## config.mk

```make
export PLATFORM = ihp-sg13g2
export DESIGN_NAME = mdu_issue_ctrl
export DESIGN_NICKNAME = d
export VERILOG_FILES = /design/src/rtl/mdu_issue_ctrl_pkg.sv /design/src/rtl/mdu_issue_ctrl_lat_counter.sv /design/src/rtl/mdu_issue_ctrl.sv
export SDC_FILE = /design/constraint.sdc
export NUM_CORES = 1
export LEC_CHECK = 0
export ABC_CLOCK_PERIOD_IN_PS = 3200
export BUFFER_PORTS_ARGS = -buffer_cell sg13g2_buf_2
export CAP_MARGIN = 20
export CELL_PAD_IN_SITES_DETAIL_PLACEMENT = 0
export CELL_PAD_IN_SITES_GLOBAL_PLACEMENT = 1
export CORE_ASPECT_RATIO = 0.9
export CORE_MARGIN = 24
export CORE_UTILIZATION = 44
export CTS_CLUSTER_DIAMETER = 80
export DETAILED_ROUTE_END_ITERATION = 16
export HOLD_SLACK_MARGIN = 0.1
export PLACE_DENSITY = 0.82
export SLEW_MARGIN = 20
export SYNTH_ARGS = -nofsm -noshare
export SYNTH_HDL_FRONTEND = slang
export SYNTH_SLANG_ARGS = --single-unit
```

## constraint.sdc

```tcl
create_clock -name clk -period 3.2 [get_ports clk]
set_input_delay 0.16 -clock clk [delete_from_list [all_inputs] [get_ports clk]]
set_output_delay 0.16 -clock clk [all_outputs]
set_load 0.05 [all_outputs]
```

## src/rtl/mdu_issue_ctrl_pkg.sv

```systemverilog
// Shared definitions for the MDU issue controller: op codes, latency defaults,
// FSM state encoding and op-class helpers.
package mdu_issue_ctrl_pkg;

  typedef enum logic [2:0] {
    MDU_none  = 3'd0,
    MDU_mult  = 3'd1,
    MDU_multu = 3'd2,
    MDU_div   = 3'd3,
    MDU_divu  = 3'd4,
    MDU_mthi  = 3'd5,
    MDU_mtlo  = 3'd6
  } mdu_op_e;

  localparam int unsigned MULT_CYCLES_DEF = 5;
  localparam int unsigned DIV_CYCLES_DEF  = 10;
  localparam int unsigned CNT_W_DEF       = 4;

  typedef enum logic {
    ST_IDLE = 1'b0,
    ST_RUN  = 1'b1
  } mdu_state_e;

  // LONG ops occupy the MDU for several cycles and need a Start pulse.
  function automatic logic is_long_op(input logic [2:0] op);
    return (op == MDU_mult) || (op == MDU_multu) ||
           (op == MDU_div)  || (op == MDU_divu);
  endfunction

  function automatic logic is_mult_op(input logic [2:0] op);
    return (op == MDU_mult) || (op == MDU_multu);
  endfunction

endpackage

```

## src/rtl/mdu_issue_ctrl_lat_counter.sv

```systemverilog
// Latency counter shadowing the MDU busy window: load, hold or decrement,
// with a flag marking the final busy cycle.
module mdu_lat_counter #(
  parameter int unsigned CNT_W = 4
) (
  input  logic             clk,
  input  logic             rst,
  input  logic             i_load,
  input  logic [CNT_W-1:0] i_load_val,
  input  logic             i_dec,
  output logic             o_is_one
);

  logic [CNT_W-1:0] r_cnt;

  always_ff @(posedge clk or posedge rst) begin
    if (rst) begin
      r_cnt <= '0;
    end else if (i_load) begin
      r_cnt <= i_load_val;
    end else if (i_dec) begin
      r_cnt <= r_cnt - CNT_W'(1);
    end
  end

  assign o_is_one = (r_cnt == CNT_W'(1));

endmodule

```

## src/rtl/mdu_issue_ctrl.sv

```systemverilog
// Issue/hazard controller for the E-stage multiply/divide unit: starts MDU ops,
// mirrors the MDU busy window and stalls D-stage MDU/HI-LO instructions.
module mdu_issue_ctrl
  import mdu_issue_ctrl_pkg::*;
#(
  parameter int unsigned MULT_CYCLES = MULT_CYCLES_DEF,
  parameter int unsigned DIV_CYCLES  = DIV_CYCLES_DEF,
  parameter int unsigned CNT_W       = CNT_W_DEF
) (
  input  logic        clk,
  input  logic        reset,
  input  logic        Req,
  input  logic        E_Valid,
  input  logic [2:0]  E_MDUOp,
  input  logic [2:0]  D_MDUOp,
  input  logic        D_UseHILO,
  output logic        Start,
  output logic [2:0]  MDUOp,
  output logic        Busy,
  output logic        Stall_D,
  output logic        ProtoErr,
  output logic [15:0] StallCnt
);

  mdu_state_e       r_state;
  logic             r_proto_err;
  logic [15:0]      r_stall_cnt;

  logic             w_issue_ok;
  logic             w_e_long;
  logic             w_d_hazard;
  logic             w_dec;
  logic             w_cnt_one;
  logic [CNT_W-1:0] w_load_val;

  assign w_issue_ok = E_Valid && !Req;
  assign w_e_long   = is_long_op(E_MDUOp);
  assign w_d_hazard = (D_MDUOp != MDU_none) || D_UseHILO;

  assign Start    = w_issue_ok && w_e_long && (r_state == ST_IDLE);
  assign MDUOp    = w_issue_ok ? E_MDUOp : 3'(MDU_none);
  assign Busy     = (r_state == ST_RUN);
  assign Stall_D  = w_d_hazard && (Busy || Start);
  assign ProtoErr = r_proto_err;
  assign StallCnt = r_stall_cnt;

  assign w_load_val = is_mult_op(E_MDUOp) ? CNT_W'(MULT_CYCLES) : CNT_W'(DIV_CYCLES);
  // The MDU freezes while Req is high, so the shadow counter must too.
  assign w_dec      = (r_state == ST_RUN) && !Req;

  mdu_lat_counter #(
    .CNT_W(CNT_W)
  ) u_lat_counter (
    .clk        (clk),
    .rst        (reset),
    .i_load     (Start),
    .i_load_val (w_load_val),
    .i_dec      (w_dec),
    .o_is_one   (w_cnt_one)
  );

  always_ff @(posedge clk or posedge reset) begin
    if (reset) begin
      r_state     <= ST_IDLE;
      r_proto_err <= 1'b0;
      r_stall_cnt <= '0;
    end else begin
      case (r_state)
        ST_IDLE: if (Start) r_state <= ST_RUN;
        ST_RUN:  if (w_dec && w_cnt_one) r_state <= ST_IDLE;
        default: r_state <= ST_IDLE;
      endcase

      if (w_issue_ok && w_e_long && (r_state == ST_RUN)) begin
        r_proto_err <= 1'b1;
      end

      if (Stall_D && (r_stall_cnt != '1)) begin
        r_stall_cnt <= r_stall_cnt + 16'd1;
      end
    end
  end

endmodule

```

==> flow_summary.yaml, run 1 <==
timing:
  grt_setup_unrepaired: "no"
  fmax_mhz: 806
  max_slew_margin_pct: 87.9
  setup_tns_ns: 0
  timing.final.hold_violations: 0
  finalWorstSetupSlack_ns: 1.96
  timing.final.crit_share_pct: 38.8
  setup-violations-final: 0
  drv_fanout: 0
  timing_max_transition_violations_final: 0
  timing.clock.skew_ns: 0.00627
  pin_slew_with_the_least_headroom_to_its_limit_ns: 0.303
  layout_min_cycle_time_ns: 1.24
power_and_ir_drop:
  max-vdd-ir-drop_mv: 2.25
  comb_power_share_pct: 30.8
  internal_dissipation_mw: 0.625
  p_sw_share_pct: 31.9
  power_frac_clock_pct: 13.0
  switchingPower_mw: 0.292
  powerDensity_nw_per_um2: 376
  report.power.total_mw: 0.917
  p_leak_nw: 129
  seqPwrFrac_pct: 56.2
drt:
  post-route-drc-count: 0
  vias_per_cell: 5.91
  vias: 933
  1st_iter_drt_viols: 37
  drt-total-wl_um: 3840
  route.antenna.remaining_nets: 0
  drt_pass1_iterations: 4
  route.detailed.wl_per_inst_um: 24.3
layout:
  most-common-layout-cells: "sg13g2_buf_2, sg13g2_dfrbpq_1, sg13g2_inv_1, sg13g2_nand2_1"
  nets: 169
  flow.area_growth_from_synthesis_pct: 19.0
  finalNonFillerCells: 158
  layout_commonest_cell: "sg13g2_buf_2"
  antenna-diode-count: 0
  fin_util_pct: 56.5
  layout-drive-gt1-share_pct: 27.2
floorplan:
  num_io_pins: 34
  fp.dieW_um: 120
  tap_cells: 0
  rows: 16
  initial_utilization_pct: 47.4
  die-height_um: 113
  dieArea_sq_um: 13500
  core_area_sq_um: 4330
placement:
  gp_congestion: 0.527
  dpl_worst_slack_ns: 1.83
  post-place-cells: 151
  half_perimeter_wire_length_after_detailed_placement_um: 3100
  portBuffers: 33
worst_setup_path:
  worst_setup_path_startpoint: "StallCnt[0]"
  regToRegStartpoint: "StallCnt[0]"
  r2r-end: "StallCnt[3]"
  cp_data_arrival_time_ns: 1.31
  cp_max_fo: 8
  setup.worst_path.class: "reg -> reg"
  crit_end_element: "flop"
  cp_data_required_time_ns: 3.27
  critPathLaunchType: "flop"
  ff2ff_path_depth: 6
  register_to_register_setup_slack_ns: 1.96
global_route:
  first_global_vias: 960
  grt_antenna_before_repair: 0
  global_route_usage_sum_pct: 4.11
  pin_count_of_the_biggest_net_entering_global_routing: 9
  grt-ovfl-total: 0
  global_route_wire_length_before_repair_um: 6100
clocking:
  post_cts_resize_count: 0
  cts_post_setup_buffers_inserted: 0
  clk_pin_slew_ns: 0.05
  cts_hold_buffers: 0
  tritoncts_clock_tree: "done"
  numCtsBuffers: 5
  clockRootBuffer: "sg13g2_buf_4"
  clkSinkCount: 22
  cts_max_path_buffers: 2
  clkLatencyLatePin_ns: 0.19
  cts_max_level: 2
logic_synthesis:
  synthesis.nets: 127
  synthesized_area_per_cell_sq_um: 17.7
  netlist-cell-type-count: 28
  synth.yosys.warnings: 1
  synth.ff_latch_count: 22
  synth.yosys.seq_area_share_pct: 52.5
  mappedNetlistArea_sq_um: 2050
  netlist_instances: 116
hold_path:
  worst_hold_path.num_cells: 3
  hp-start: "Req"
  timing.hold.worst_endpoint: "Busy"
  hp-class: "in -> reg"
run_status:
  outcome: "finished, final reports clean"
job:
  maxCapViolCount: 0
==> per-stage QoR <==
step                hold WS [ns]  area, sq um
floorplan                  0.293         2050
global placement           0.273         2360
detailed placement         0.278         2360
CTS                        0.225         2440
global route               0.244         2440
finish                     0.223         2440
==> critical path, cell delays in order, from the launching register on <==
cell and delay [ns]:
sg13g2_dfrbpq_1 0.22, sg13g2_and4_1 0.12, sg13g2_and3_1 0.12, sg13g2_a221oi_1 0.17
sg13g2_buf_1 0.20, sg13g2_nand4_1 0.17, sg13g2_xnor2_1 0.12
==> synth_stat cells <==
cell	number	share of area (%)
sg13g2_and3_1	2	1.2
sg13g2_nand2b_1	1	0.44
sg13g2_nand4_1	8	4.2
sg13g2_xnor2_1	10	7.1
sg13g2_nor2b_2	1	0.62
sg13g2_mux2_1	3	2.7
sg13g2_dfrbpq_1	22	53
sg13g2_buf_4	1	0.71
sg13g2_inv_1	9	2.4
sg13g2_a21o_1	2	1.2
sg13g2_nor2b_1	2	0.88
sg13g2_nand2_1	11	3.9
sg13g2_o21ai_1	10	4.4
sg13g2_and2_2	1	0.53
sg13g2_nor4_1	1	0.53
sg13g2_nand2_2	1	0.53
sg13g2_or2_1	1	0.44
sg13g2_or3_2	1	0.71
sg13g2_xor2_1	1	0.71
sg13g2_or4_1	1	0.71
sg13g2_a22oi_1	2	1.1
sg13g2_a221oi_1	1	0.71
sg13g2_nor2_1	2	0.71
sg13g2_a21oi_2	1	0.71
sg13g2_a21oi_1	4	1.8
sg13g2_nand3_1	8	3.5
sg13g2_and2_1	5	2.2
sg13g2_and4_1	4	2.8
==> cells by family (layout without fill, tap and decap cells) <==
kind of cell / Yosys count / after routing / synth area share (%)
compound gates: 20 / 20 / 9.90
xor+xnor: 11 / 11 / 7.78
simple gates: 50 / 50 / 24.1
flops: 22 / 22 / 52.5
buf+inv: 10 / 52 / 3.09
mux: 3 / 3 / 2.65
==> area by class of cell <==
class,instances,area [sq um]
Clock inverter,2,10.9
Inverter,9,49.0
Multi-Input combinational cell,84,911
Clock buffer,5,72.6
Sequential cell,22,1080
Timing Repair Buffer,36,321
Fill cell,241,1880
==> power groups by stage <==
stage	logic, mW	clock network [mW]	registers [mW]
3_3_place_gp	0.284	0	0.520
6_report	0.282	0.119	0.516
2_1_floorplan	0.132	0	0.594
3_5_place_dp	0.286	0	0.522
5_1_grt	0.312	0.134	0.523
4_1_cts	0.287	0.124	0.517
==> per-layer routing <==
layer	part of all wire [%]	vias up	track usage (%)	routed length [um]
Metal5	0	-	0	0
Metal4	0.36	0	0	14
Metal3	43	8	6.28	1650
Metal2	57	411	10.7	2170
Metal1	-	514	-	-
==> flip-flops by register name (all words and copies together), names as in the netlist <==
register,cells
ProtoErr,1
Busy,1
StallCnt,16
u_lat_counter.r_cnt,4
==> worst max path at each step <==
stage          depth (start not counted)           end  slack (ns)
3_3_place_gp                           7   StallCnt[3]        1.89
2_1_floorplan                          5  StallCnt[13]        1.93
5_1_grt                                6   StallCnt[3]        1.82
4_1_cts                                6   StallCnt[3]        1.94
6_report                               6   StallCnt[3]        1.96
3_5_place_dp                           7   StallCnt[3]        1.83
No activity file was read; power rests on OpenSTA's default activity.
==> run 2: changes to the inputs <==
--- a/config.mk
+++ b/config.mk
@@ -5,18 +5,18 @@
 export SDC_FILE = /design/constraint.sdc
 export NUM_CORES = 1
 export LEC_CHECK = 0
-export ABC_CLOCK_PERIOD_IN_PS = 3200
+export ABC_CLOCK_PERIOD_IN_PS = 1100
 export BUFFER_PORTS_ARGS = -buffer_cell sg13g2_buf_2
 export CAP_MARGIN = 20
 export CELL_PAD_IN_SITES_DETAIL_PLACEMENT = 0
 export CELL_PAD_IN_SITES_GLOBAL_PLACEMENT = 1
 export CORE_ASPECT_RATIO = 0.9
 export CORE_MARGIN = 24
-export CORE_UTILIZATION = 44
+export CORE_UTILIZATION = 37
 export CTS_CLUSTER_DIAMETER = 80
 export DETAILED_ROUTE_END_ITERATION = 16
 export HOLD_SLACK_MARGIN = 0.1
-export PLACE_DENSITY = 0.82
+export PLACE_DENSITY = 0.73
 export SLEW_MARGIN = 20
 export SYNTH_ARGS = -nofsm -noshare
 export SYNTH_HDL_FRONTEND = slang
==> constraint.sdc (replaced) <==
create_clock -name clk -period 1.1 [get_ports clk]
set_input_delay 0.055 -clock clk [delete_from_list [all_inputs] [get_ports clk]]
set_output_delay 0.055 -clock clk [all_outputs]
set_load 0.05 [all_outputs]
==> run 2 against run 1 <==
Compared with the run above:
- utilization is 5.8 points lower
- clock skew fell by 0.0017 ns
- setup slack worse by 1.9 ns
- global-route usage about the same
- die area grew 11%
- largest cell class unchanged
- largest power group unchanged
- power rose to 3.1 times the previous value
- combinational power rose to 3.6 times the previous value
- hold slack worse by 0.10 ns
- sequential power rose to 2.8 times the previous value
- flip-flop and latch count unchanged
- via count grew 10%
- routed wire length is 12% higher
==> flow_summary.yaml, run 2 (synthesized netlist as in run 1, its figures left out) <==
run_status:
  outcome: "finished, final reports clean"
worst_setup_path:
  crit_chain: "and4_1 -> and2_2 -> and3_2 -> nand3_1 -> mux2_1"
  cp_num_cells: 5
  critical_path.slowest_cell: "sg13g2_dfrbpq_2"
  crit_end_element: "flop"
  cp_data_arrival_time_ns: 1.15
  regToRegStartpoint: "StallCnt[1]"
  r2r-end: "StallCnt[14]"
  delay_heaviest_family_cp: "simple AND/OR/NAND/NOR gates"
  register_to_register_setup_slack_ns: 0.02
  cp_data_required_time_ns: 1.17
  cp_max_fo: 5
  critPathLaunchType: "flop"
  critPathMaxStageDelay_ns: 0.19
  setup.worst_path.class: "reg -> reg"
  worstPathBufferInverterCount: 0
  ff2ff_path_depth: 5
timing:
  pin_slew_with_the_least_headroom_to_its_limit_ns: 0.200
  grt_setup_unrepaired: "yes"
  timing.clock.skew_ns: 0.00453
  timing.final.crit_share_pct: 98.0
  timing_max_transition_violations_final: 0
  layout_min_cycle_time_ns: 1.08
  fmax_mhz: 928
  max_slew_margin_pct: 92.0
  setup-violations-final: 0
  drv_fanout: 0
  timing.final.hold_violations: 0
  finalWorstSetupSlack_ns: 0.0225
global_route:
  global_route_wire_length_before_repair_um: 6840
  grt_antenna_before_repair: 0
  pin_count_of_the_biggest_net_entering_global_routing: 9
  grt-ovfl-total: 0
  global_route_usage_sum_pct: 4.12
  first_global_vias: 1106
floorplan:
  num_io_pins: 34
  initial_utilization_pct: 38.5
  die-height_um: 119
  rows: 18
  fp.dieW_um: 127
  dieArea_sq_um: 15000
  core_area_sq_um: 5320
  tap_cells: 0
clocking:
  clockRootBuffer: "sg13g2_buf_4"
  cts_hold_buffers: 0
  clkSinkCount: 22
  clkLatencyLatePin_ns: 0.19
  cts_max_path_buffers: 2
  clk_pin_slew_ns: 0.05
  numCtsBuffers: 5
  cts_max_level: 2
  tritoncts_clock_tree: "done"
hold_path:
  worst_hold_path.num_cells: 3
  hp-start: "Req"
  hp-class: "in -> reg"
  timing.hold.worst_endpoint: "Busy"
drt:
  vias_per_cell: 5.58
  route.detailed.wl_per_inst_um: 23.4
  post-route-drc-count: 0
  1st_iter_drt_viols: 55
  drt-total-wl_um: 4300
  vias: 1026
  route.antenna.remaining_nets: 0
  drt_pass1_iterations: 4
power_and_ir_drop:
  max-vdd-ir-drop_mv: 6.82
  powerDensity_nw_per_um2: 1050
  p_leak_nw: 177
layout:
  finish.instance_area_sq_um: 2700
  antenna-diode-count: 0
  fill_cells: 322
  seq_area_sq_um: 1100
  nets: 195
  layout-drive-gt1-share_pct: 35.3
  most-common-layout-cells: "sg13g2_buf_2, sg13g2_buf_1, sg13g2_dfrbpq_2"
  flow.area_growth_from_synthesis_pct: 31.4
  multiInputGateArea_sq_um: 914
  largest_reg_flops: 16
  layout_commonest_cell: "sg13g2_buf_2"
placement:
  gp_congestion: 0.511
  half_perimeter_wire_length_after_detailed_placement_um: 3500
  dpl_worst_slack_ns: 0.0185
  portBuffers: 33
  dpl-instance-area_sq_um: 2550
job:
  maxCapViolCount: 0
run 2: worst min-delay path, stage by stage:
cell	delay, ns
sg13g2_buf_2	0.07
sg13g2_nor4_1	0.05
sg13g2_o21ai_1	0.07
run 2: routing by layer:
layer	wire [um]	global-route usage (%)
Metal5	0	0
Metal3	1700	5.98
Metal4	39	0
Metal2	2560	11.1
run 2: per-stage QoR:
step	power (mW)	cells	util [%]	hold WS, ns	TNS (ns)
6_report	2.83	184	50.6	0.119	0
5_1_grt	2.99	184	50.6	0.123	-0.143
4_1_cts	2.80	180	49.5	0.110	0
3_5_place_dp	2.44	173	47.9	0.275	0
3_3_place_gp	2.43	173	47.9	0.274	0
2_1_floorplan	2.14	116	-	0.217	-0.160
run 2: worst max path at each step:
stage / from / to / slack (ns)
2_1_floorplan: StallCnt[0] / StallCnt[13] / -0.06
6_report: StallCnt[1] / StallCnt[14] / 0.02
5_1_grt: StallCnt[1] / StallCnt[14] / -0.05
3_3_place_gp: StallCnt[3] / StallCnt[13] / 0.02
3_5_place_dp: StallCnt[3] / StallCnt[13] / 0.02
4_1_cts: StallCnt[3] / StallCnt[14] / 0.003
run 2: repair_timing:
action                                  in CTS  in global routing
cloned                                       0                  0
endpoints found under the setup margin       1                 11
resized for setup                            0                  5
pin swaps                                    1                  7
setup buffers                                0                  4
run 2: layout make-up:
cell class                 count  share of cell area (%)
inverter                       9                    1.88
sequential                    22                    40.8
timing repair buffer          62                    20.3
clock buffer                   5                    2.69
clock inverter                 2                   0.404
multi-input combinational     84                    33.9
run 2: power by group:
group          total, mW  switching, mW  internal (mW)
logic               1.01          0.648          0.360
clock network      0.353          0.180          0.173
registers           1.47         0.0702           1.40
==> run 3: changes to the inputs <==
--- a/config.mk
+++ b/config.mk
@@ -16,7 +16,7 @@
 export CTS_CLUSTER_DIAMETER = 80
 export DETAILED_ROUTE_END_ITERATION = 16
 export HOLD_SLACK_MARGIN = 0.1
-export PLACE_DENSITY = 0.73
+export PLACE_DENSITY = 0.84
 export SLEW_MARGIN = 20
 export SYNTH_ARGS = -nofsm -noshare
 export SYNTH_HDL_FRONTEND = slang
==> run 3 against run 2 <==
Compared with the run above:
- non-clock buffer count down 5
- setup slack better by 0.0078 ns
- sequential power about the same
- via count down 1.8%
- final cell count down 2.2%
- clock-buffer cell count up 1
- sequential share of layout area up 0.59 points
- hold slack better by 0.0042 ns
- cell area down 1.4%
==> flow_summary.yaml, run 3 (synthesized netlist as in run 1, its figures left out) <==
timing:
  layout_min_cycle_time_ns: 1.07
  timing_max_transition_violations_final: 0
  drv_fanout: 0
  max_slew_margin_pct: 90.6
  finalWorstSetupSlack_ns: 0.0303
  timing.clock.skew_ns: 0.00330
  grt_setup_unrepaired: "yes"
  timing.final.hold_violations: 0
  setup-violations-final: 0
  pin_slew_with_the_least_headroom_to_its_limit_ns: 0.235
  fmax_mhz: 935
  timing.final.crit_share_pct: 97.2
worst_setup_path:
  critical-path-top-cell-by-count: "sg13g2_buf_2"
  critical_path.slowest_cell: "sg13g2_dfrbpq_2"
  ff2ff_path_depth: 7
  cp_data_required_time_ns: 1.17
  crit_end_element: "flop"
  cp_max_fo: 8
  delay_heaviest_family_cp: "simple AND/OR/NAND/NOR gates"
  cp_data_arrival_time_ns: 1.14
  crit_chain: "and4_1 -> and3_1 -> a221oi_1 -> buf_2 -> buf_2 -> nand2_2 -> xnor2_1"
  critPathLaunchType: "flop"
  register_to_register_setup_slack_ns: 0.03
  r2r-end: "StallCnt[1]"
  worstPathBufferInverterCount: 2
  regToRegStartpoint: "StallCnt[2]"
  setup.worst_path.class: "reg -> reg"
  critPathMaxStageDelay_ns: 0.19
floorplan:
  tap_cells: 0
  num_io_pins: 34
  die-height_um: 119
  dieArea_sq_um: 15000
  initial_utilization_pct: 38.5
  core_area_sq_um: 5320
  rows: 18
  fp.dieW_um: 127
layout:
  nets: 190
  largest_reg_flops: 16
  layout_commonest_cell: "sg13g2_buf_2"
  antenna-diode-count: 0
  finish.instance_area_sq_um: 2660
  flow.area_growth_from_synthesis_pct: 29.5
  finalNonFillerCells: 180
  layout-drive-gt1-share_pct: 36.1
  fill_cells: 321
  most-common-layout-cells: "sg13g2_buf_2, sg13g2_buf_1, sg13g2_dfrbpq_2"
clocking:
  clkSinkCount: 22
  tritoncts_clock_tree: "done"
  clkLatencyLatePin_ns: 0.19
  cts_max_level: 2
  cts_max_path_buffers: 2
  cts_hold_buffers: 0
  numCtsBuffers: 5
  clk_pin_slew_ns: 0.04
  clockRootBuffer: "sg13g2_buf_4"
drt:
  vias_per_cell: 5.60
  post-route-drc-count: 0
  vias: 1008
  1st_iter_drt_viols: 55
  drt_pass1_iterations: 4
  route.antenna.remaining_nets: 0
  drt-total-wl_um: 4160
  route.detailed.wl_per_inst_um: 23.1
run_status:
  outcome: "finished, final reports clean"
hold_path:
  hp-start: "Req"
  hp-class: "in -> reg"
  worst_hold_path.num_cells: 3
  timing.hold.worst_endpoint: "Busy"
power_and_ir_drop:
  powerDensity_nw_per_um2: 1060
  p_leak_nw: 179
  max-vdd-ir-drop_mv: 11.8
placement:
  half_perimeter_wire_length_after_detailed_placement_um: 3340
  dpl_worst_slack_ns: -0.00525
  portBuffers: 33
  dpl-instance-area_sq_um: 2510
  post-place-cells: 167
  gp_congestion: 0.518
global_route:
  grt_antenna_before_repair: 0
  grt-ovfl-total: 0
  first_global_vias: 1062
  global_route_usage_sum_pct: 3.96
  global_route_wire_length_before_repair_um: 6570
  pin_count_of_the_biggest_net_entering_global_routing: 9
job:
  maxCapViolCount: 0
## run 3: cell types whose count changed in the layout (fill, tap and decap cells not counted)
cell            change
sg13g2_buf_1        -3
sg13g2_buf_4        -2
sg13g2_buf_2        +1
sg13g2_nand2_1      -1
sg13g2_nand2_2      +1
## run 3: metal layers
layer   track usage, %  up-vias  wire, um
Metal4               0        0        48
Metal1               -      555         -
Metal5               0        -         0
Metal2            10.1      443      2300
Metal3            6.19       10      1810
## run 3: worst max path at each step
stage	start	to	depth (start not counted)
detailed placement	StallCnt[13]	StallCnt[4]	7
CTS	StallCnt[3]	StallCnt[4]	7
global placement	StallCnt[13]	StallCnt[4]	7
finish	StallCnt[2]	StallCnt[1]	7
floorplan	StallCnt[0]	StallCnt[13]	5
global route	StallCnt[2]	StallCnt[1]	7
## run 3: layout make-up
type                            count  area [sq um]  share of cell area [%]
Sequential cell                    22          1100                    41.4
Multi-Input combinational cell     84           918                    34.5
Timing Repair Buffer               57           497                    18.7
Clock buffer                        6          79.8                    3.00
Inverter                            9          50.8                    1.91
Clock inverter                      2          10.9                   0.410
## run 3: timing repair
item	in CTS	in global routing
endpoints found under the setup margin	3	11
setup buffers	2	3
resized for setup	1	5
pin swaps	1	10
## run 3: tightest hold or removal path, cell delays in order
cell	delay, ns
sg13g2_buf_2	0.07
sg13g2_nor4_1	0.05
sg13g2_o21ai_1	0.07
## run 3: per-stage QoR
stage	hold WS (ns)	utilization (%)	setup TNS, ns	power (mW)
floorplan	0.217	-	-0.160	2.14
global placement	0.271	47.1	0	2.42
detailed placement	0.278	47.1	-0.00525	2.44
CTS	0.123	49.0	0	2.81
global route	0.125	49.9	-0.245	2.97
finish	0.123	49.9	0	2.82
## run 3: power by group
part,total [mW],switching [mW],internal [mW]
registers,1.48,0.0815,1.40
logic,0.982,0.633,0.349
clock network,0.357,0.174,0.183
